--- config.mk ---
export PLATFORM = asap7
export DESIGN_NAME = lockstep_mismatch_monitor
export DESIGN_NICKNAME = d
export VERILOG_FILES = /design/src/rtl/lockstep_pkg.sv /design/src/rtl/lockstep_mismatch_monitor_sat_counter.sv /design/src/rtl/lockstep_mismatch_monitor.sv
export SDC_FILE = /design/constraint.sdc
export NUM_CORES = 1
export LEC_CHECK = 0
export BUFFER_PORTS_ARGS = -buffer_cell BUFx2_ASAP7_75t_R
export CAP_MARGIN = 20
export CORE_UTILIZATION = 38
export CORNER = TC
export CTS_BUF_LIST = BUFx16f_ASAP7_75t_R
export DETAILED_ROUTE_END_ITERATION = 7
export GPL_TIMING_DRIVEN = 0
export PLACE_DENSITY_LB_ADDON = 0.2
export SYNTH_ARGS = -nofsm -noshare
export SYNTH_HDL_FRONTEND = slang
export SYNTH_SLANG_ARGS = --single-unit
--- constraint.sdc ---
# times in ps, capacitances in fF
create_clock -name clk -period 260 [get_ports clk]
set_input_delay 0 -clock clk [delete_from_list [all_inputs] [get_ports clk]]
set_output_delay 0 -clock clk [all_outputs]
set_load 10 [all_outputs]
--- src/rtl/lockstep_pkg.sv ---
// Shared types and defaults for the lockstep mismatch monitor.
// The FSM state encoding is visible on the monitor's state port, so it lives here.
package lockstep_pkg;

  typedef enum logic [1:0] {
    WARMUP  = 2'd0,
    ARMED   = 2'd1,
    SUSPECT = 2'd2,
    ALARM   = 2'd3
  } mon_state_e;

  localparam int DEF_LENGTH        = 32;
  localparam int DEF_CNT_W         = 16;
  localparam int DEF_WARMUP_CYCLES = 3;
  localparam int DEF_ALARM_THRESH  = 4;

  // A sample is a real mismatch only when the comparator output is valid.
  function automatic logic is_mismatch(input logic valid, input logic equal);
    return valid & ~equal;
  endfunction

endpackage

--- src/rtl/lockstep_mismatch_monitor_sat_counter.sv ---
// Saturating up-counter with a synchronous clear.
// It holds at all-ones instead of wrapping, so a flood of mismatches never reads back as a small count.
module sat_counter #(
  parameter int CNT_W = 16
) (
  input  logic             clk,
  input  logic             rst,
  input  logic             inc,
  input  logic             clr,
  output logic [CNT_W-1:0] count
);

  localparam logic [CNT_W-1:0] CNT_MAX = {CNT_W{1'b1}};

  // Count register: reset and clear both take priority over increment.
  always_ff @(posedge clk) begin
    if (rst) begin
      count <= '0;
    end else if (clr) begin
      count <= '0;
    end else if (inc && (count != CNT_MAX)) begin
      count <= count + CNT_W'(1);
    end else begin
      count <= count;
    end
  end

endmodule

--- src/rtl/lockstep_mismatch_monitor.sv ---
// Lockstep mismatch monitor.
// It ignores the comparator warm-up window and filters out isolated mismatches.
// A run of ALARM_THRESH consecutive valid mismatches raises a sticky alarm.
// The alarm is released only by the clr_req/clr_ack handshake.
// Optional feature macro: MISMATCH_CAPTURE_EN captures the data of the first mismatch.
module lockstep_mismatch_monitor
  import lockstep_pkg::*;
#(
  parameter int LENGTH        = DEF_LENGTH,
  parameter int WARMUP_CYCLES = DEF_WARMUP_CYCLES,
  parameter int ALARM_THRESH  = DEF_ALARM_THRESH,
  parameter int CNT_W         = DEF_CNT_W
) (
  input  logic              clk,
  input  logic              rst,
  input  logic              cmp_valid,
  input  logic              equal,
  input  logic [LENGTH-1:0] exp_data,
  input  logic [LENGTH-1:0] act_data,
  input  logic              clr_req,
  output logic              clr_ack,
  output logic              alarm,
  output logic [1:0]        state,
  output logic [CNT_W-1:0]  mismatch_cnt,
  output logic [LENGTH-1:0] first_exp,
  output logic [LENGTH-1:0] first_act
);

  localparam int WARM_W = (WARMUP_CYCLES > 1) ? $clog2(WARMUP_CYCLES + 1) : 1;
  localparam int CONS_W = $clog2(ALARM_THRESH + 1);
  localparam logic [WARM_W-1:0] WARM_LAST = WARM_W'(WARMUP_CYCLES - 1);
  localparam logic [CONS_W-1:0] CONS_LAST = CONS_W'(ALARM_THRESH - 1);

  mon_state_e        state_r, state_s;
  logic [WARM_W-1:0] warm_r, warm_s;
  logic [CONS_W-1:0] consec_r, consec_s;
  logic              ack_armed_r;
  logic              clear_fire_s;
  logic              cnt_inc_s;
  logic              mism_s;

  assign state = state_r;

  // State register, warm-up sample count and consecutive-mismatch run length.
  always_ff @(posedge clk) begin
    if (rst) begin
      state_r  <= WARMUP;
      warm_r   <= '0;
      consec_r <= '0;
    end else begin
      state_r  <= state_s;
      warm_r   <= warm_s;
      consec_r <= consec_s;
    end
  end

  // Next-state logic. An accepted clear overrides whatever the sample would have done.
  always_comb begin
    state_s  = state_r;
    warm_s   = warm_r;
    consec_s = consec_r;
    if (clear_fire_s) begin
      state_s  = ARMED;
      consec_s = '0;
    end else begin
      case (state_r)
        WARMUP: begin
          if (WARMUP_CYCLES == 0) begin
            state_s = ARMED;
          end else if (cmp_valid) begin
            if (warm_r == WARM_LAST) begin
              state_s = ARMED;
            end else begin
              warm_s = warm_r + WARM_W'(1);
            end
          end else begin
            warm_s = warm_r;
          end
        end
        ARMED: begin
          if (mism_s) begin
            consec_s = CONS_W'(1);
            state_s  = (ALARM_THRESH == 1) ? ALARM : SUSPECT;
          end else begin
            consec_s = '0;
          end
        end
        SUSPECT: begin
          if (mism_s) begin
            consec_s = consec_r + CONS_W'(1);
            if (consec_r == CONS_LAST) begin
              state_s = ALARM;
            end else begin
              state_s = SUSPECT;
            end
          end else if (cmp_valid) begin
            consec_s = '0;
            state_s  = ARMED;
          end else begin
            state_s = SUSPECT;
          end
        end
        ALARM: begin
          state_s = ALARM;
        end
        default: begin
          state_s  = WARMUP;
          consec_s = '0;
        end
      endcase
    end
  end

  // Output decode.
  // A clear is accepted only once warm-up is over and the previous request has been released.
  // A sample that coincides with an accepted clear is dropped.
  always_comb begin
    mism_s       = is_mismatch(cmp_valid, equal);
    clear_fire_s = clr_req & ack_armed_r & (state_r != WARMUP);
    if (clear_fire_s) begin
      cnt_inc_s = 1'b0;
    end else begin
      cnt_inc_s = mism_s & (state_r != WARMUP);
    end
  end

  // Registered handshake and alarm outputs. ack_armed re-arms only after clr_req drops.
  always_ff @(posedge clk) begin
    if (rst) begin
      clr_ack     <= 1'b0;
      alarm       <= 1'b0;
      ack_armed_r <= 1'b1;
    end else begin
      clr_ack <= clear_fire_s;
      alarm   <= (state_s == ALARM);
      if (clear_fire_s) begin
        ack_armed_r <= 1'b0;
      end else if (!clr_req) begin
        ack_armed_r <= 1'b1;
      end else begin
        ack_armed_r <= ack_armed_r;
      end
    end
  end

  sat_counter #(.CNT_W(CNT_W)) u_cnt (
    .clk   (clk),
    .rst   (rst),
    .inc   (cnt_inc_s),
    .clr   (clear_fire_s),
    .count (mismatch_cnt)
  );

`ifdef MISMATCH_CAPTURE_EN
  logic captured_r;

  // Capture exp/act of the first counted mismatch; hold the data until the next clear or reset.
  always_ff @(posedge clk) begin
    if (rst || clear_fire_s) begin
      captured_r <= 1'b0;
      first_exp  <= '0;
      first_act  <= '0;
    end else if (cnt_inc_s && !captured_r) begin
      captured_r <= 1'b1;
      first_exp  <= exp_data;
      first_act  <= act_data;
    end else begin
      captured_r <= captured_r;
      first_exp  <= first_exp;
      first_act  <= first_act;
    end
  end
`else
  logic unused_data_s;
  assign unused_data_s = ^{exp_data, act_data};
  assign first_exp     = '0;
  assign first_act     = '0;
`endif

endmodule
==> flow_summary.toml, run 1 <==
[cells_and_area]
diodes = 0
final_area_um2 = 34.1
drive_gt1_share_pct = 43.6
final_util_pct = 51.7
stdcell_count = 406
area_delta_synth_final_pct = 33.8
finalNetCount = 416

[sta]
period_share_pct = 97.5
fmax_mhz = 3950
holdWs_ps = 7.94
fin_crit_ps = 253
clock_skew_ps = 1.84
rsz0062_at_grt = "no"
hold_viol = 0
setup_viol = 0
tightest_slew_ps = 51.2
slew_violations = 0
max_slew_margin_pct = 84.0

[placed_design]
io_buffers = 23
gp_congestion = 0.517
dp_hpwl_um = 395
place_area_um2 = 31.7
placed_cells = 385

[floorplan]
core_area_um2 = 66.0
io_pins = 153
die_h_um = 10.2
start_util_pct = 38.6
die_area_um2 = 104
rows = 30
chipWidth_um = 10.2

[worst_setup_path]
reg2reg_depth = 6
cp-start-kind = "flop"
cp_data_required_time_ps = 286
cp_max_fo = 6
crit_type = "reg2reg"
critPathArrivalTime_ps = 280
end_kind = "flop"

[routing]
num_vias = 2005
drt_iter0_markers = 34
ant_nets = 0
post_drt_wl_per_cell_um = 1.19
wl_um = 483
drtPass1Iterations = 4
vias_per_cell = 4.94
drc = 0

[power]
p_total_uw = 357
power.switching_uw = 126
vdd_drop_max_v = 0.00458
leakage_uw = 0.0358
p_sw_share_pct = 35.4
pwr-share-seq_pct = 35.1
p_per_area_nw_per_um2 = 10400
clock_power_share_pct = 34.9
p_int_uw = 230
p_comb_share_pct = 30.0

[yosys]
syn_area_per_cell_um2 = 0.107
synthCells = 239
yosysMostFrequentCell = "BUFx2"
async_flop_share_pct = 0
ys_seq_area_share_pct = 29.7
ys_seq_elements = 26
syn_area_um2 = 25.5
yosysUniqueCellTypes = 30
yosys_warnings = 1
yosys-top-cells-count = "BUFx2, INVx1, DFFHQNx1"
ys_top_cells_by_area = "DFFHQNx1, BUFx2, INVx1, AND3x1, AND2x2"
synth_top_cell_area_share_pct = 29.7
synth_ff_type = "DFFHQNx1"
synth.largest_area_cell = "DFFHQNx1"

[clocking]
cts_tree = "built"
max-clock-path-buffers = 2
cts_buffers = 3
cts_resized = 0
cts.htree.levels = 1
clk_pin_slew_ps = 12
clk_latency_ps = 37
cts_sinks = 26
root_buffer = "BUFx16f"

[run]
maxCapViolCount = 0

[global_route]
grt_pass1_wl_um = 772
overflow = 0
grt_max_degree = 15
track_usage_pct = 5.69
grt_pass1_vias = 1906

[worst_hold_path]
min_path_type = "in2reg"
holdPathStages = 3

[outcome]
status = "finished, final reports clean"
stage by stage:
stage	setup TNS, ps	setup WS [ps]
3_3_place_gp	-21.3	-11.1
2_1_floorplan	0	0.185
6_report	0	6.53
3_5_place_dp	-23.9	-12.3
5_1_grt	0	0.629
4_1_cts	0	0.267
power by group through the flow:
stage | registers, uW | clock network (uW) | logic (uW)
floorplan | 128 | 0 | 101
global placement | 128 | 0 | 105
detailed placement | 128 | 0 | 105
CTS | 125 | 126 | 106
global route | 125 | 130 | 111
finish | 125 | 124 | 107
sequential cells by signal (all words and copies together), names as in the netlist:
| register | cells |
|---|---|
| u_cnt.count | 16 |
| clr_ack | 1 |
| alarm | 1 |
| ack_armed_r | 1 |
| warm_r | 2 |
| consec_r | 3 |
| state | 2 |
kinds of logic after synthesis:
family	after synthesis	synth area share, %
AOI/OAI and AO/OA	31	13.7
buffers and inverters	101	25.8
other	1	0.171
and+or+nand+nor	76	28.0
xor gates and xnor gates	4	2.63
DFF	26	29.7
area by class of cell:
class,instances,area [um2]
clock inverter,1,0.0583
multi-input combinational,111,11.3
timing repair buffer,40,3.11
sequential,26,7.58
tap,60,1.75
tie,64,2.80
fill,420,31.9
buffer,70,5.23
clock buffer,3,0.962
inverter,31,1.36
repair_timing:
item                                    CTS  global route
setup buffers                             7             6
endpoints found under the setup margin    2             3
endpoints found under the hold margin     3             0
hold buffers                              4             0
pin swaps                                 1             5
final timing paths:
check	startpoint	endpoint	slack [ps]
max	u_cnt.count[10]	u_cnt.count[3]	7
min	cmp_valid	state[1]	8
max reg2reg	u_cnt.count[10]	u_cnt.count[3]	7
min reg2reg	u_cnt.count[12]	u_cnt.count[12]	70
layout by cell type, fill, tap and decap left out, types with 6 or more instances in the layout:
master / n
AND3x1: 15
AND2x2: 11
NAND2x1: 6
INVx1: 31
DFFHQNx1: 26
BUFx2: 94
TIELOx1: 64
OR4x1: 9
NOR2x1: 9
OR3x1: 10
AO21x1: 9
BUFx3: 14
OA21x2: 8
worst max-delay path, cell delays in order (launching register included):
cell and delay [ps]:
DFFHQNx1 60, OR5x1 43, BUFx3 25, OR4x1 42, AND3x2 27, NAND2x1 15
AND3x2 29
per-layer routing:
layer,up-vias,wire length (um),GRT usage [%]
M1,871,-,-
M2,954,181,11.5
M3,126,211,10.7
M4,54,49,3.15
M5,0,41,2.52
M6,0,0,0
M7,-,0,0
Note: power is estimated with default switching activity, not from simulation.
==> inputs of run 2 (changes only) <==
CELL_PAD_IN_SITES_DETAIL_PLACEMENT = 1   (was not set)
CELL_PAD_IN_SITES_GLOBAL_PLACEMENT = 2   (was not set)
CORE_UTILIZATION = 20   (was 38)
==> run 2 against run 1 <==
  * First-iteration DRC count decreased by 29%
  * Die area rose by 70%
  * Wire length grew 23%
  * Hold slack worse by 1.1 ps
  * Critical path depth shrank 1
  * Count of clock-buffer cells in the layout unchanged
  * Largest cell class unchanged
  * Highest routed layer unchanged
==> flow_summary.toml, run 2 (same netlist as run 1, synthesis figures left out) <==
[outcome]
status = "finished, final reports clean"

[power]
p_total_uw = 359
vdd_drop_max_v = 0.00403
p_per_area_nw_per_um2 = 10100
leakage_uw = 0.0375

[floorplan]
start_util_pct = 20.5
chipWidth_um = 13.3
rows = 41
core_area_um2 = 124
die_area_um2 = 177
io_pins = 153
die_h_um = 13.3

[clocking]
clk_latency_ps = 38
clk_pin_slew_ps = 12
cts_sinks = 26
cts_buffers = 3
root_buffer = "BUFx16f"
cts.htree.levels = 1
max-clock-path-buffers = 2
cts_tree = "built"

[cells_and_area]
area_delta_synth_final_pct = 39.3
top_regs = "u_cnt.count: 16 flops, consec_r: 3 flops"
final_cell_mix = "BUFx2, TIELOx1, INVx1"
largest_register_ffs = 16
diodes = 0
stdcell_count = 434
finalNetCount = 422
final_util_pct = 28.6
regMostFlops = "u_cnt.count"
drive_gt1_share_pct = 44.9
final_common_cell = "BUFx2"

[sta]
clock_skew_ps = 1.91
hold_viol = 0
fmax_mhz = 3930
tightest_slew_ps = 56.3
fin_crit_ps = 254
max_slew_margin_pct = 82.4
rsz0062_at_grt = "yes"
slew_violations = 0
setup_viol = 0
holdWs_ps = 6.79
period_share_pct = 97.9

[worst_setup_path]
cp_max_fo = 4
cp-start-kind = "flop"
reg2reg_depth = 5
crit_type = "reg2reg"
timing.rr.end = "u_cnt.count[6]"
crit_end = "u_cnt.count[6]"
r2r_start = "u_cnt.count[2]"
r2r_slack_ps = 6
cp_data_required_time_ps = 287
end_kind = "flop"
cp-startpoint = "u_cnt.count[2]"
critPathArrivalTime_ps = 281

[placed_design]
dp_hpwl_um = 482
io_buffers = 23
placed_cells = 407
gp_congestion = 0.517

[global_route]
grt_pass1_vias = 2068
track_usage_pct = 4.06
overflow = 0
grt_pass1_wl_um = 945
grt_max_degree = 15

[routing]
wl_um = 595
ant_nets = 0
drt_iter0_markers = 24
vias_per_cell = 4.70
drtPass1Iterations = 2
post_drt_wl_per_cell_um = 1.37
drc = 0
num_vias = 2038

[worst_hold_path]
hp-start = "rst"
min_path_type = "in2reg"

[run]
maxCapViolCount = 0
## run 2: cell types whose count changed in the layout (fill, tap and decap cells not counted), sizes merged
cell | before | now
BUF | 113 | 119
## run 2: per-stage QoR
step,TNS (ps),worst slack (ps),instance area (um2)
2_1_floorplan,0,0.185,28.3
3_3_place_gp,-33.2,-12.4,32.3
3_5_place_dp,-37.6,-13.6,32.3
4_1_cts,0,1.19,34.6
5_1_grt,-2.23,-1.29,35.5
6_report,0,5.51,35.5
## run 2: per-layer routing
layer / routed length [um] / track usage [%]
M4: 40 / 1.99
M2: 251 / 8.49
M7: 0 / 0
M3: 277 / 8.18
M5: 26 / 1.23
M6: 0 / 0
## run 2: what timing repair did
action	in CTS	in global routing
setup endpoints to repair	6	3
hold buffers	4	0
pin swaps	1	6
resized for setup	0	3
setup buffers	11	8
hold endpoints to repair	3	0
## run 2: cell type report
class / instances / area [um2]
flip-flops and latches: 26 / 7.58
multi-input cells: 111 / 11.5
inverters: 31 / 1.36
plain buffers: 70 / 5.25
clock buffers: 3 / 0.962
repair buffers: 46 / 3.69
fillers: 812 / 88.8
clock inverters: 1 / 0.0583
well taps: 82 / 2.39
tie cells: 64 / 2.80
## run 2: how the worst min path moves through the flow
stage	to	slack, ps	cells after the start
3_5_place_dp	clr_ack	16	2
4_1_cts	clr_ack	6	4
3_3_place_gp	clr_ack	16	2
2_1_floorplan	clr_ack	-3	1
5_1_grt	clr_ack	8	4
6_report	clr_ack	7	4
## run 2: power by group
group | internal, uW | switching, uW
Combinational | 26.2 | 81.6
Sequential | 123 | 2.00
Clock | 81.1 | 45.3
## run 2: worst max-delay path, cell delays in order, from the launching register on
cell and delay (ps):
DFFHQNx1 60, OR5x1 58, BUFx3 24, OR5x1 50, XNOR2x2 33, AND2x2 19
==> inputs of run 3 (changes only) <==
MAX_ROUTING_LAYER = M5   (was not set)
==> run 3 against run 2 <==
  * Combinational power is essentially flat
  * Worst setup slack is essentially flat
  * Global-route usage grew 1.2 points
  * Final cell count is the same
  * Critical path depth is the same
  * Critical path type unchanged
  * Highest routed layer unchanged
==> flow_summary.toml, run 3 (same netlist as run 1, synthesis figures left out) <==
[outcome]
status = "finished, final reports clean"

[worst_setup_path]
cp-start-kind = "flop"
r2r_slack_ps = 5
cp-startpoint = "u_cnt.count[2]"
crit_chain = "OR5x1 -> BUFx3 -> OR5x1 -> XNOR2x2 -> AND2x2"
end_kind = "flop"
crit_end = "u_cnt.count[6]"
cpMostUsedCell = "OR5x1"
cpPeakStageDelay_ps = 60
critPathArrivalTime_ps = 281
crit_type = "reg2reg"
timing.rr.end = "u_cnt.count[6]"
cpMaxStageDelayCell = "DFFHQNx1"
reg2reg_depth = 5
cp_max_fo = 4
cp_data_required_time_ps = 287
r2r_start = "u_cnt.count[2]"

[sta]
hold_viol = 0
fin_crit_ps = 255
fmax_mhz = 3930
setup_viol = 0
max_slew_margin_pct = 82.5
clock_skew_ps = 1.88
tightest_slew_ps = 56.1
rsz0062_at_grt = "yes"
setup_ws_ps = 5.48
period_share_pct = 97.9
holdWs_ps = 7.07
slew_violations = 0

[clocking]
clk_latency_ps = 38
max-clock-path-buffers = 2
clk_pin_slew_ps = 12
cts_tree = "built"
cts_buffers = 3
root_buffer = "BUFx16f"
cts.htree.levels = 1
cts_sinks = 26

[cells_and_area]
seqCellArea_um2 = 7.58
fillCellCount = 812
final_common_cell = "BUFx2"
diodes = 0
top_regs = "u_cnt.count: 16 flops, consec_r: 3 flops"
area_delta_synth_final_pct = 39.3
multi_input_area_um2 = 11.5
drive_gt1_share_pct = 44.9
regMostFlops = "u_cnt.count"
finalNetCount = 422
final_cell_mix = "BUFx2, TIELOx1, INVx1"
stdcell_count = 434
largest_register_ffs = 16

[worst_hold_path]
min_path_type = "in2reg"
hp-start = "rst"

[global_route]
grt_pass1_wl_um = 941
grt_pass1_vias = 2080
track_usage_pct = 5.30
overflow = 0
grt_max_degree = 15

[routing]
dr_wl_m4_um = 26
wl_um = 597
drt_iter0_markers = 28
ant_nets = 0
num_vias = 2049
drtPass1Iterations = 2
vias_per_cell = 4.72
wl_m2_um = 266
post_drt_wl_per_cell_um = 1.38
wl_m3_um = 274
drc = 0

[floorplan]
die_h_um = 13.3
die_area_um2 = 177
rows = 41
io_pins = 153
core_area_um2 = 124
start_util_pct = 20.5
chipWidth_um = 13.3

[placed_design]
dp_slack_ps = -13.7
placed_cells = 407
gp_congestion = 0.545
dp_hpwl_um = 482
io_buffers = 23

[power]
vdd_drop_max_v = 0.00403
leakage_uw = 0.0375
p_total_uw = 359
p_per_area_nw_per_um2 = 10100

[run]
maxCapViolCount = 0
## run 3: timing repair
item                                    4_1_cts  5_1_grt
setup buffers                                11        8
endpoints found under the hold margin         3        0
pin swaps                                     1        6
cloned                                        0        0
endpoints found under the setup margin        6        3
resized for setup                             0        3
hold buffers                                  4        0
## run 3: where the power goes
part           internal [uW]  switching (uW)  total [uW]
Combinational           26.2            81.6         108
Sequential               123            2.00         125
Clock                   81.1            45.3         126
## run 3: area by class of cell
type / count / area share [%]
Multi-Input combinational cell: 111 / 32.2
Tap cell: 82 / 6.73
Buffer: 70 / 14.8
Sequential cell: 26 / 21.3
Timing Repair Buffer: 46 / 10.4
Clock buffer: 3 / 2.71
Clock inverter: 1 / 0.164
Tie cell: 64 / 7.88
Inverter: 31 / 3.81
## run 3: per-stage QoR
| stage | utilization [%] | area [um2] | TNS [ps] |
|---|---|---|---|
| after floorplan | - | 28.3 | 0 |
| after global placement | 26.0 | 32.3 | -33.4 |
| after detailed placement | 26.0 | 32.3 | -37.8 |
| after CTS | 27.8 | 34.6 | 0 |
| after global routing | 28.6 | 35.5 | -2.23 |
| final | 28.6 | 35.5 | 0 |
## run 3: how the worst min path moves through the flow
stage,slack [ps],to,cells past startpoint
2_1_floorplan,-3,clr_ack,1
4_1_cts,6,clr_ack,4
5_1_grt,8,clr_ack,4
6_report,7,clr_ack,4
3_3_place_gp,16,clr_ack,2
3_5_place_dp,16,clr_ack,2
## run 3: critical path: cells and delay by family, from the launching register on
kind	cells	cell delay (ps)
AND/OR/NAND/NOR	3	126
flip-flops	1	60
XOR/XNOR	1	33
buffers and inverters	1	24
## run 3: metal layers
metal / share of wire (%) / track usage, %
M2: 45 / 9.04
M3: 46 / 8.04
M4: 4.4 / 1.39
M5: 5.2 / 1.41
M6: 0 / -
M7: 0 / -
